[src/rtl/pipeline_pkg.sv]
// pipeline_pkg: shared IF/ID types and constants for the LEGv8 pipeline.
//   XLEN          - default PC width
//   ILEN          - default instruction width
//   if_id_entry_t - {pc, instr} pair carried across the IF/ID boundary
//   NOP_INSTR     - all-zero bubble that decode sees while valid_D is low
package pipeline_pkg;
    localparam int XLEN = 64;
    localparam int ILEN = 32;
    typedef struct packed {
        logic [XLEN-1:0] pc;
        logic [ILEN-1:0] instr;
    } if_id_entry_t;
    localparam logic [ILEN-1:0] NOP_INSTR = '0;
endpackage

[src/rtl/queue_ptr.sv]
// queue_ptr: wrapping W-bit pointer with async active-low reset, clear and increment.
//   clk   - clock
//   rst_n - asynchronous active-low reset (pointer -> 0)
//   clr_i - synchronous clear to 0, dominates inc_i
//   inc_i - advance by one, wrapping modulo 2**W
//   ptr_o - current pointer value
module queue_ptr #(
    parameter int W = 2
) (
    input  logic         clk,
    input  logic         rst_n,
    input  logic         clr_i,
    input  logic         inc_i,
    output logic [W-1:0] ptr_o
);
    logic [W-1:0] ptr_q, ptr_d;
    always_comb ptr_d = clr_i ? '0 : inc_i ? ptr_q + W'(1) : ptr_q;
    always_ff @(posedge clk or negedge rst_n)
        if (!rst_n) ptr_q <= '0;
        else        ptr_q <= ptr_d;
    assign ptr_o = ptr_q;
endmodule

[src/rtl/if_id_queue.sv]
// if_id_queue: in-order {PC, instruction} buffer between fetch and decode.
//   clk          - clock, all state on rising edge
//   reset        - asynchronous active-low reset
//   push_valid_F - fetch offers {pc_F, instr_F}
//   pc_F/instr_F - fetched PC and instruction word
//   full_F       - queue full, fetch must stall
//   flush        - taken branch, discard everything (beats push and pop)
//   valid_D      - head entry valid
//   ready_D      - decode accepts head entry
//   pc_D/instr_D - head entry, zero / NOP_INSTR while empty
//   count        - occupied entries
module if_id_queue
    import pipeline_pkg::*;
#(
    parameter int N     = XLEN,
    parameter int IW    = ILEN,
    parameter int DEPTH = 4
) (
    input  logic                       clk,
    input  logic                       reset,
    input  logic                       push_valid_F,
    input  logic [N-1:0]               pc_F,
    input  logic [IW-1:0]              instr_F,
    output logic                       full_F,
    input  logic                       flush,
    output logic                       valid_D,
    input  logic                       ready_D,
    output logic [N-1:0]               pc_D,
    output logic [IW-1:0]              instr_D,
    output logic [$clog2(DEPTH+1)-1:0] count
);
    localparam int AW = $clog2(DEPTH);
    localparam int CW = $clog2(DEPTH+1);

    logic [N-1:0]  pc_mem    [DEPTH];
    logic [IW-1:0] instr_mem [DEPTH];
    logic [AW-1:0] rd_ptr, wr_ptr;
    logic [CW-1:0] count_q, count_d;
    logic          push, pop;

    // Push is refused while full even if a pop happens the same cycle (no bypass).
    assign full_F  = count_q == CW'(DEPTH);
    assign valid_D = count_q != '0;
    assign push    = push_valid_F && !full_F && !flush;
    assign pop     = valid_D && ready_D && !flush;

    queue_ptr #(.W(AW)) u_wr_ptr (
        .clk   (clk),
        .rst_n (reset),
        .clr_i (flush),
        .inc_i (push),
        .ptr_o (wr_ptr)
    );

    queue_ptr #(.W(AW)) u_rd_ptr (
        .clk   (clk),
        .rst_n (reset),
        .clr_i (flush),
        .inc_i (pop),
        .ptr_o (rd_ptr)
    );

    always_comb
        count_d = flush           ? '0 :
                  push && !pop    ? count_q + CW'(1) :
                  pop && !push    ? count_q - CW'(1) :
                  count_q;

    always_ff @(posedge clk or negedge reset)
        if (!reset) count_q <= '0;
        else        count_q <= count_d;

    // Storage is intentionally left unreset; valid_D gates what decode sees.
    always_ff @(posedge clk)
        if (push) begin
            pc_mem[wr_ptr]    <= pc_F;
            instr_mem[wr_ptr] <= instr_F;
        end

    assign pc_D    = valid_D ? pc_mem[rd_ptr]    : '0;
    assign instr_D = valid_D ? instr_mem[rd_ptr] : IW'(NOP_INSTR);
    assign count   = count_q;
endmodule

[config.mk]
export PLATFORM = asap7
export DESIGN_NAME = if_id_queue
export DESIGN_NICKNAME = d
export VERILOG_FILES = /design/src/rtl/pipeline_pkg.sv /design/src/rtl/queue_ptr.sv /design/src/rtl/if_id_queue.sv
export SDC_FILE = /design/constraint.sdc
export NUM_CORES = 1
export LEC_CHECK = 0
export BUFFER_PORTS_ARGS = -buffer_cell BUFx2_ASAP7_75t_R
export CAP_MARGIN = 5
export CORE_ASPECT_RATIO = 0.7
export CORE_MARGIN = 1
export CORE_UTILIZATION = 26
export CORNER = TC
export DETAILED_ROUTE_END_ITERATION = 10
export PLACE_DENSITY_LB_ADDON = 0.1
export SETUP_SLACK_MARGIN = 30.0
export SLEW_MARGIN = 20
export SYNTH_ARGS = -nofsm -noshare
export SYNTH_HDL_FRONTEND = slang
export SYNTH_SLANG_ARGS = --single-unit
[constraint.sdc]
# times in ps, capacitances in fF
create_clock -name clk -period 410 [get_ports clk]
set_clock_uncertainty 5 [all_clocks]
set_input_delay 123 -clock clk [delete_from_list [all_inputs] [get_ports clk]]
set_output_delay 123 -clock clk [all_outputs]
set_load 3 [all_outputs]
==> results.json, run 1 <==
{
  "outcome": "finished with violations",
  "violations": "negative setup slack",
  "start_util_pct": 26.26,
  "setup-violations-final": 97,
  "syn_inst": 2178,
  "critical_path.cell_chain": "BUFx24 > OA211x2 > OA21x2 > BUFx2",
  "yosysWarnings": 1,
  "ys_seq_area_share_pct": 41.58,
  "reg2reg_to": "pc_mem[0][42]",
  "design_area_um2": 308.8,
  "clock_latency_ps": 97,
  "final.setup.worst_slack_ps": -107.9,
  "p_per_area_nw_per_um2": 12570,
  "io_buffer_count": 201,
  "grt_pass1_wl_mm": 11.66,
  "fin_util_pct": 29.42,
  "tns_ps": -7801,
  "critical_path_depth": 4,
  "coreArea_um2": 1050,
  "nets": 2400,
  "antenna_left": 0,
  "ir_drop_mv": 3.729,
  "p_leak_nw": 297.4,
  "grt_max_degree": 98,
  "overflow": 0,
  "worst-r2r-setup-slack_ps": 32,
  "max_freq_mhz": 1931,
  "io_pins": 202,
  "relSlewSlack_pct": 30.83,
  "viasPerCell": 8.020,
  "final_max_slew_viol_count": 0,
  "start_kind": "flip-flop",
  "finalCritPeriodShare_pct": 126.3,
  "area_delta_synth_final_pct": 12.02,
  "rows": 100,
  "num_vias": 20564,
  "ys_ff_latch": 391,
  "netlist_area_um2": 275.7,
  "cpLargestDelayFamily": "compound AO/OA/AOI/OAI gates",
  "cp.arrival_ps": 390,
  "die-area_um2": 1197,
  "drt-total-wl_mm": 8.486,
  "final_cell_mix": "DFFHQNx1, INVx1, OA21x2",
  "layout-drive-gt1-share_pct": 41.33,
  "crit_slowest_cell": "OA211x2",
  "crit_path_start": "u_rd_ptr.ptr_o[1]",
  "final_common_cell": "DFFHQNx1",
  "cts-root-buf": "BUFx8",
  "numClockSinks": 391,
  "max_stage_delay_ps": 81,
  "worst_pin_slew_ps": 221.3,
  "dpl.hpwl_mm": 4.544,
  "htree_levels": 1,
  "grt_pass1_vias": 18425,
  "r2r_cells": 7,
  "cp-end-kind": "output pin",
  "dpl-instance-area_um2": 287.2,
  "drc": 0,
  "cts_tree": "built",
  "cts_max_path_buffers": 3,
  "hold_violations": 0,
  "gp_congestion": 0.5203,
  "period_minus_slack_ps": 517.9,
  "r2r_start": "count[2]",
  "cap_violations": 0,
  "die_x_um": 40.92,
  "wl_per_cell_um": 3.310,
  "syn_avg_cell_area_um2": 0.1266,
  "hold_path.class": "input pin to asynchronous set/reset pin",
  "crit_buf_inv": 2,
  "rsz0062_at_grt": "true",
  "firstDrtPassIters": 4,
  "crit_fanout": 97,
  "path_clk_slew_ps": 17,
  "endpoint": "instr_D[1]",
  "drt_iter0_drc": 363,
  "grtUsageTotal_pct": 7.936,
  "crit_required_ps": 282,
  "diodes": 0,
  "synth.distinct_cells": 36,
  "crit_type": "flip-flop to output pin",
  "tritoncts.num_buffers": 23,
  "die_h_um": 29.24
}
==> kinds of logic after synthesis <==
family          count (synthesis)  share of synthesized area, %
flops                         391                         41.58
xor+xnor                        2                        0.1164
buf+inv                       499                         12.06
simple gates                  508                         16.30
compound gates                777                         29.93
other cells                     1                       0.01587
==> registers in the layout (all words and copies together), names as in the netlist <==
register and flops:
instr_mem 128, count 3, u_wr_ptr.ptr_o 2, u_rd_ptr.ptr_o 2, pc_mem 256
==> metrics by stage <==
stage	setup WS (ps)	std cells	power [mW]	hold WS [ps]
after detailed placement	27.29	2492	2.920	59.83
after floorplan	43.27	2184	2.758	58.64
after global routing	-116.1	2564	4.007	8.452
after CTS	-79.17	2537	3.853	8.570
final	-107.9	2564	3.883	14.48
after global placement	27.41	2492	2.915	59.81
==> repair_timing <==
item | in CTS | in global routing
setup buffers | 5 | 13
gates cloned | 1 | 14
hold endpoints to repair | 0 | 0
gates resized for setup | 36 | 135
pin swaps | 2 | 37
setup endpoints to repair | 98 | 101
hold buffers | 0 | 0
==> worst min path at each step <==
stage	start	end	slack, ps	depth (start not counted)
floorplan	instr_mem[0][0]	instr_mem[0][0]	59	2
global placement	instr_mem[0][7]	instr_mem[0][7]	60	2
detailed placement	instr_mem[0][5]	instr_mem[0][5]	60	2
CTS	reset	count[2]	9	1
global route	reset	u_rd_ptr.ptr_o[0]	8	1
finish	reset	count[2]	14	1
==> routing by layer <==
metal	share of wire, %	GRT usage [%]	wire length [µm]	up-vias
M7	0	0	0	-
M6	0	0	0	0
M5	4.0	1.949	341	0
M4	5.4	1.492	459	210
M3	45	15.29	3797	996
M2	46	20.01	3887	11792
M1	-	-	-	7566
==> power by group <==
part / internal, mW / total (mW) / switching, mW
combinational: 0.595 / 1.07 / 0.476
sequential: 1.69 / 1.88 / 0.195
clock: 0.506 / 0.930 / 0.424
==> cells in the mapped netlist <==
library cell | n | area, µm²
AND3x2 | 2 | 0.2041
XOR2x2 | 1 | 0.1604
NOR2x1 | 2 | 0.1750
BUFx6f | 24 | 3.499
DFFHQNx1 | 384 | 112.0
OA211x2 | 194 | 22.63
OR3x1 | 194 | 16.97
NAND2x2 | 1 | 0.1458
INVx1 | 294 | 12.86
OR3x2 | 2 | 0.2041
OA21x2 | 289 | 29.50
AND2x2 | 1 | 0.08748
AO31x2 | 1 | 0.2333
INVx5 | 1 | 0.1021
INVx4 | 2 | 0.1750
NAND3x1 | 1 | 0.1604
AO21x2 | 103 | 10.51
XNOR2x2 | 1 | 0.1604
AOI21x1 | 97 | 11.31
OA31x2 | 1 | 0.2187
TIEHIx1 | 1 | 0.04374
AND3x1 | 102 | 8.923
BUFx12f | 16 | 4.199
OR4x1 | 2 | 0.2041
INVx3 | 1 | 0.07290
AO21x1 | 91 | 7.961
AND4x1 | 2 | 0.2041
OA33x2 | 1 | 0.1458
DFFASRHQNx1 | 7 | 2.654
NOR3x1 | 1 | 0.1604
BUFx3 | 35 | 3.062
AND2x4 | 1 | 0.1458
BUFx2 | 124 | 9.040
BUFx4f | 2 | 0.2333
NAND2x1 | 195 | 17.06
NOR2x2 | 2 | 0.2916
==> cell type report <==
type,count,area [µm²]
clock buffers,35,9.710
repair buffers,291,34.19
flip-flops and latches,391,114.6
well taps,251,7.319
fillers,4789,740.9
inverters,298,13.30
clock inverters,4,0.3645
multi-input cells,1287,129.0
tie cells,7,0.3062
Note: power is estimated with default switching activity, not from simulation.
==> inputs of run 2 (changes only) <==
ABC_AREA = 1   (was default)
==> run 2 against run 1 <==
The run still ends with negative setup slack unresolved. Global-route usage decreased by 0.84 points. Largest power group is now combinational cells. Highest routed layer unchanged. Fmax grew 8.9%. Utilization increased by 1.1 points. First-iteration DRC count is 1.4% lower.
==> results.json, run 2 <==
{
  "outcome": "finished with violations",
  "violations": "negative setup slack",
  "ys_ff_latch": 391,
  "max_stage_delay_ps": 68,
  "path_clk_slew_ps": 19,
  "final_cell_mix": "AO21x1, NOR2x1, DFFHQNx1",
  "cp.arrival_ps": 348,
  "cap_violations": 0,
  "rsz0062_at_grt": "true",
  "layout-drive-gt1-share_pct": 19.86,
  "cts_max_path_buffers": 3,
  "synth_area_leaders": "DFFHQNx1, AO21x1, NOR2x1",
  "drc": 0,
  "hold_path.class": "input pin to asynchronous set/reset pin",
  "placedCellCount": 2231,
  "grt_max_degree": 59,
  "r2r_cells": 11,
  "synthTopCellsByCount": "AO21x1, NOR2x1, DFFHQNx1",
  "rows": 95,
  "yosysWarnings": 1,
  "viasPerCell": 7.399,
  "crit_slowest_cell": "DFFASRHQNx1",
  "tritoncts.num_buffers": 23,
  "synth_top_cell_area_share_pct": 45.04,
  "die_x_um": 38.96,
  "cts_tree": "built",
  "design_area_um2": 288.9,
  "final_max_slew_viol_count": 0,
  "dpl.hpwl_mm": 4.135,
  "synth.distinct_cells": 23,
  "drt_iter0_drc": 358,
  "ir_drop_mv": 4.271,
  "crit_fanout": 19,
  "dp_slack_ps": 9.210,
  "drt-total-wl_mm": 6.881,
  "regMostFlops": "pc_mem",
  "fillers": 4215,
  "largest_reg_flops": 256,
  "wl_per_cell_um": 2.956,
  "synth_top_area_cell": "DFFHQNx1",
  "setup-violations-final": 97,
  "io_buffer_count": 201,
  "holdBufCountCts": 0,
  "die-area_um2": 1086,
  "relSlewSlack_pct": 76.80,
  "p_leak_nw": 263.5,
  "final.setup.worst_slack_ps": -65.66,
  "cp-end-kind": "output pin",
  "grt_pass1_vias": 15715,
  "worst_pin_slew_ps": 74.23,
  "ys.flop_type": "DFFHQNx1",
  "antenna_left": 0,
  "period_minus_slack_ps": 475.7,
  "gp_congestion": 0.5287,
  "dr_wl_m3_mm": 3.010,
  "clock_latency_ps": 96,
  "fin_util_pct": 30.54,
  "dpl-instance-area_um2": 264.2,
  "tns_ps": -5588,
  "syn_inst": 1852,
  "coreArea_um2": 946.0,
  "nets": 2177,
  "synthArstFlopShare_pct": 1.790,
  "ys_seq_area_share_pct": 46.11,
  "netlist_area_um2": 248.6,
  "finalNonFillerCells": 2328,
  "wl_m2_mm": 3.237,
  "area_delta_synth_final_pct": 16.20,
  "syn_avg_cell_area_um2": 0.1342,
  "start_util_pct": 26.28,
  "p_per_area_nw_per_um2": 20840,
  "start_kind": "flip-flop",
  "critical_path.cell_chain": "BUFx3 > INVx3 > BUFx4f > AO21x1 > AO21x1 > AOI21x1 > BUFx3",
  "crit_type": "flip-flop to output pin",
  "num_vias": 17224,
  "crit_required_ps": 282,
  "top_layer_used": "M5",
  "hold_violations": 0,
  "overflow": 0,
  "grtUsageTotal_pct": 7.097,
  "die_h_um": 27.87,
  "io_pins": 202,
  "yosysMostFrequentCell": "AO21x1",
  "diodes": 0,
  "finalCritPeriodShare_pct": 116.0,
  "max_freq_mhz": 2102,
  "final_common_cell": "AO21x1",
  "htree_levels": 1,
  "firstDrtPassIters": 4,
  "cts-root-buf": "BUFx8",
  "grt_pass1_wl_mm": 9.625,
  "numClockSinks": 391,
  "dr_wl_m4_um": 403
}
[run 2: changes by cell type after synthesis, sizes merged, moves of 2 or more]
cell | previous run | this run
OAI21 | 0 | 6
OR4 | 2 | 0
OA21 | 289 | 1
AND3 | 104 | 4
NOR2 | 4 | 399
OR3 | 196 | 0
BUF | 201 | 158
INV | 298 | 12
AND4 | 2 | 0
AO21 | 194 | 773
OA211 | 194 | 0
NAND2 | 196 | 6
[run 2: power by group]
part	switching [mW]	total, mW	internal (mW)
sequential	0.367	2.45	2.09
combinational	1.24	2.64	1.40
clock	0.414	0.924	0.510
[run 2: cell type report]
class / instances / area (µm²) / area share [%]
multi-input cells: 1291 / 117.1 / 40.52
repair buffers: 347 / 38.62 / 13.37
tie cells: 7 / 0.3062 / 0.1060
inverters: 12 / 0.8311 / 0.2877
repair inverters: 3 / 0.4082 / 0.1413
flip-flops and latches: 391 / 114.6 / 39.68
clock inverters: 3 / 0.2187 / 0.07570
clock buffers: 36 / 9.871 / 3.417
well taps: 238 / 6.940 / 2.402
[run 2: per-layer routing]
metal  vias to the layer above  GRT usage (%)
M7                           -              0
M6                           0              0
M5                           0          1.391
M4                         179          1.783
M3                         724          13.24
M2                        9598          18.29
M1                        6723              -
[run 2: worst max-delay path: cells and delay by family, from the launching register on]
family	cells	cell delay, ps
buf+inv	4	95
compound gates	3	73
flops	1	68
[run 2: metrics by stage]
stage / hold WS [ps] / power, mW
3_3_place_gp: 64.47 / 4.882
6_report: 17.30 / 6.021
4_1_cts: 7.420 / 6.004
3_5_place_dp: 64.58 / 4.887
2_1_floorplan: 61.46 / 4.360
5_1_grt: 6.557 / 6.248
[run 2: kinds of logic (layout without fill, tap and decap cells)]
group | after synthesis | in the layout | synth area share, %
buffers and inverters | 170 | 401 | 7.038
other | 1 | 7 | 0.01759
AND/OR/NAND/NOR | 412 | 413 | 14.71
flip-flops | 391 | 391 | 46.11
AO/OA/AOI/OAI | 878 | 878 | 32.12
[run 2: timing repair]
action | 4_1_cts | 5_1_grt
cloned | 14 | 11
setup buffers | 23 | 10
endpoints found under the setup margin | 98 | 444
pin swaps | 14 | 9
resized for setup | 146 | 82
[run 2: path summary, 6_finish.rpt]
kind / end / startpoint / slack [ps]
worst min-delay path: u_wr_ptr.ptr_o[1] / reset / 17
worst max register to register: instr_mem[0][22] / count[0] / 40
worst max-delay path: instr_D[26] / u_rd_ptr.ptr_o[1] / -66
max in group asynchronous: u_rd_ptr.ptr_o[1] / reset / 364
min in group clk: instr_mem[0][1] / instr_F[1] / 45
worst min register to register: pc_mem[0][36] / pc_mem[0][36] / 65
==> inputs of run 3 (changes only) <==
CTS_BUF_LIST = BUFx4_ASAP7_75t_R BUFx8_ASAP7_75t_R BUFx16f_ASAP7_75t_R   (was default)
==> run 3 against run 2 <==
The flow still finishes with violations (negative setup slack). Total power shrank 0.75%. Die area unchanged. Fmax fell by 0.20%. Sequential power barely moved. Non-clock buffer count rose by 2. Combinational power about the same. Worst hold slack worse by 0.79 ps. Critical endpoint is now pc_D[14]. Highest routed layer unchanged.
==> results.json, run 3 (synthesis gave the netlist of run 2 again) <==
{
  "outcome": "finished with violations",
  "violations": "negative setup slack",
  "numClockSinks": 391,
  "cp.arrival_ps": 349,
  "die_x_um": 38.96,
  "relSlewSlack_pct": 76.41,
  "seqCellArea_um2": 114.6,
  "placedCellCount": 2231,
  "cts_tree": "built",
  "regMostFlops": "pc_mem",
  "drc": 0,
  "die-area_um2": 1086,
  "crit_type": "flip-flop to output pin",
  "hold_violations": 0,
  "diodes": 0,
  "whs_ps": 16.51,
  "r2r_cells": 12,
  "cts_max_path_buffers": 3,
  "period_minus_slack_ps": 476.6,
  "p_leak_nw": 262.8,
  "p_per_area_nw_per_um2": 20720,
  "overflow": 0,
  "drt-total-wl_mm": 6.883,
  "coreArea_um2": 946.0,
  "start_kind": "flip-flop",
  "area_delta_synth_final_pct": 15.99,
  "die_h_um": 27.87,
  "dpl.hpwl_mm": 4.135,
  "finalCritPeriodShare_pct": 116.3,
  "io_buffer_count": 201,
  "nets": 2179,
  "viasPerCell": 7.396,
  "io_pins": 202,
  "grt_pass1_wl_mm": 9.625,
  "fillers": 4226,
  "largest_reg_flops": 256,
  "rows": 95,
  "hold_path.class": "input pin to asynchronous set/reset pin",
  "reg2reg_to": "pc_mem[1][14]",
  "grtUsageTotal_pct": 7.098,
  "final_max_slew_viol_count": 0,
  "finalNonFillerCells": 2330,
  "htree_levels": 1,
  "ir_drop_mv": 4.215,
  "antenna_left": 0,
  "tritoncts.num_buffers": 23,
  "cp-end-kind": "output pin",
  "dp_slack_ps": 9.210,
  "multiInputGateArea_um2": 116.9,
  "drt_iter0_drc": 312,
  "tns_ps": -5636,
  "layout-drive-gt1-share_pct": 19.79,
  "crit_required_ps": 282,
  "crit_fanout": 24,
  "cts-root-buf": "BUFx8",
  "gp_congestion": 0.5287,
  "grt_pass1_vias": 15705,
  "setup-violations-final": 97,
  "path_clk_slew_ps": 19,
  "wl_per_cell_um": 2.954,
  "r2r_start": "count[1]",
  "max_freq_mhz": 2098,
  "worst_pin_slew_ps": 75.50,
  "final_common_cell": "AO21x1",
  "final.setup.worst_slack_ps": -66.63,
  "firstDrtPassIters": 4,
  "grt_max_degree": 59,
  "rsz0062_at_grt": "true",
  "final_cell_mix": "AO21x1, NOR2x1, DFFHQNx1",
  "start_util_pct": 26.28,
  "cap_violations": 0,
  "clock_latency_ps": 97,
  "fin_util_pct": 30.48,
  "num_vias": 17232,
  "worst-r2r-setup-slack_ps": 43
}
[run 3: cell types whose count changed in the layout (fill, tap and decap cells not counted), sizes merged]
cell,change
BUF,-1
INV,+3
[run 3: worst max path at each step]
stage,startpoint,end,depth (start not counted)
CTS,u_rd_ptr.ptr_o[0],pc_D[15],7
global placement,u_rd_ptr.ptr_o[0],pc_D[11],6
finish,u_rd_ptr.ptr_o[0],pc_D[14],6
detailed placement,u_rd_ptr.ptr_o[0],pc_D[11],6
global route,u_rd_ptr.ptr_o[0],pc_D[14],6
floorplan,count[2],instr_D[0],5
[run 3: stage by stage]
stage / area (µm²) / power (mW)
6_report: 288.3 / 5.975
5_1_grt: 288.3 / 6.205
4_1_cts: 282.1 / 5.960
3_5_place_dp: 264.2 / 4.887
3_3_place_gp: 264.2 / 4.882
2_1_floorplan: 248.9 / 4.360
[run 3: worst max-delay path, stage by stage (launching register included)]
cell	delay, ps
DFFASRHQNx1	73
BUFx10	38
BUFx16f	27
AO21x1	30
AO21x1	24
AOI21x1	12
BUFx2	27
[run 3: routing by layer]
metal | routed length (µm) | track usage (%) | vias up
M7 | 0 | 0 | -
M6 | 0 | 0 | 0
M5 | 225 | 1.380 | 0
M4 | 413 | 1.814 | 176
M3 | 3001 | 13.24 | 734
M2 | 3242 | 18.28 | 9595
M1 | - | - | 6727
[run 3: cell type report]
type | count | share of cell area [%]
multi-input cells | 1291 | 40.54
tie cells | 7 | 0.1062
clock buffers | 33 | 3.140
inverters | 12 | 0.2933
repair buffers | 349 | 13.49
repair inverters | 3 | 0.1416
well taps | 238 | 2.407
clock inverters | 6 | 0.1365
flip-flops and latches | 391 | 39.75
[run 3: what timing repair did]
item | CTS | global route
cloned | 14 | 13
hold buffers | 0 | 0
resized for setup | 146 | 83
setup buffers | 23 | 10
setup endpoints to repair | 98 | 445
pin swaps | 14 | 9
[run 3: power by group]
part           leakage [nW]  internal, mW  switching [mW]
clock                  14.5         0.467           0.414
combinational           160          1.40            1.24
sequential             88.6          2.08           0.366
total                   263          3.95            2.02
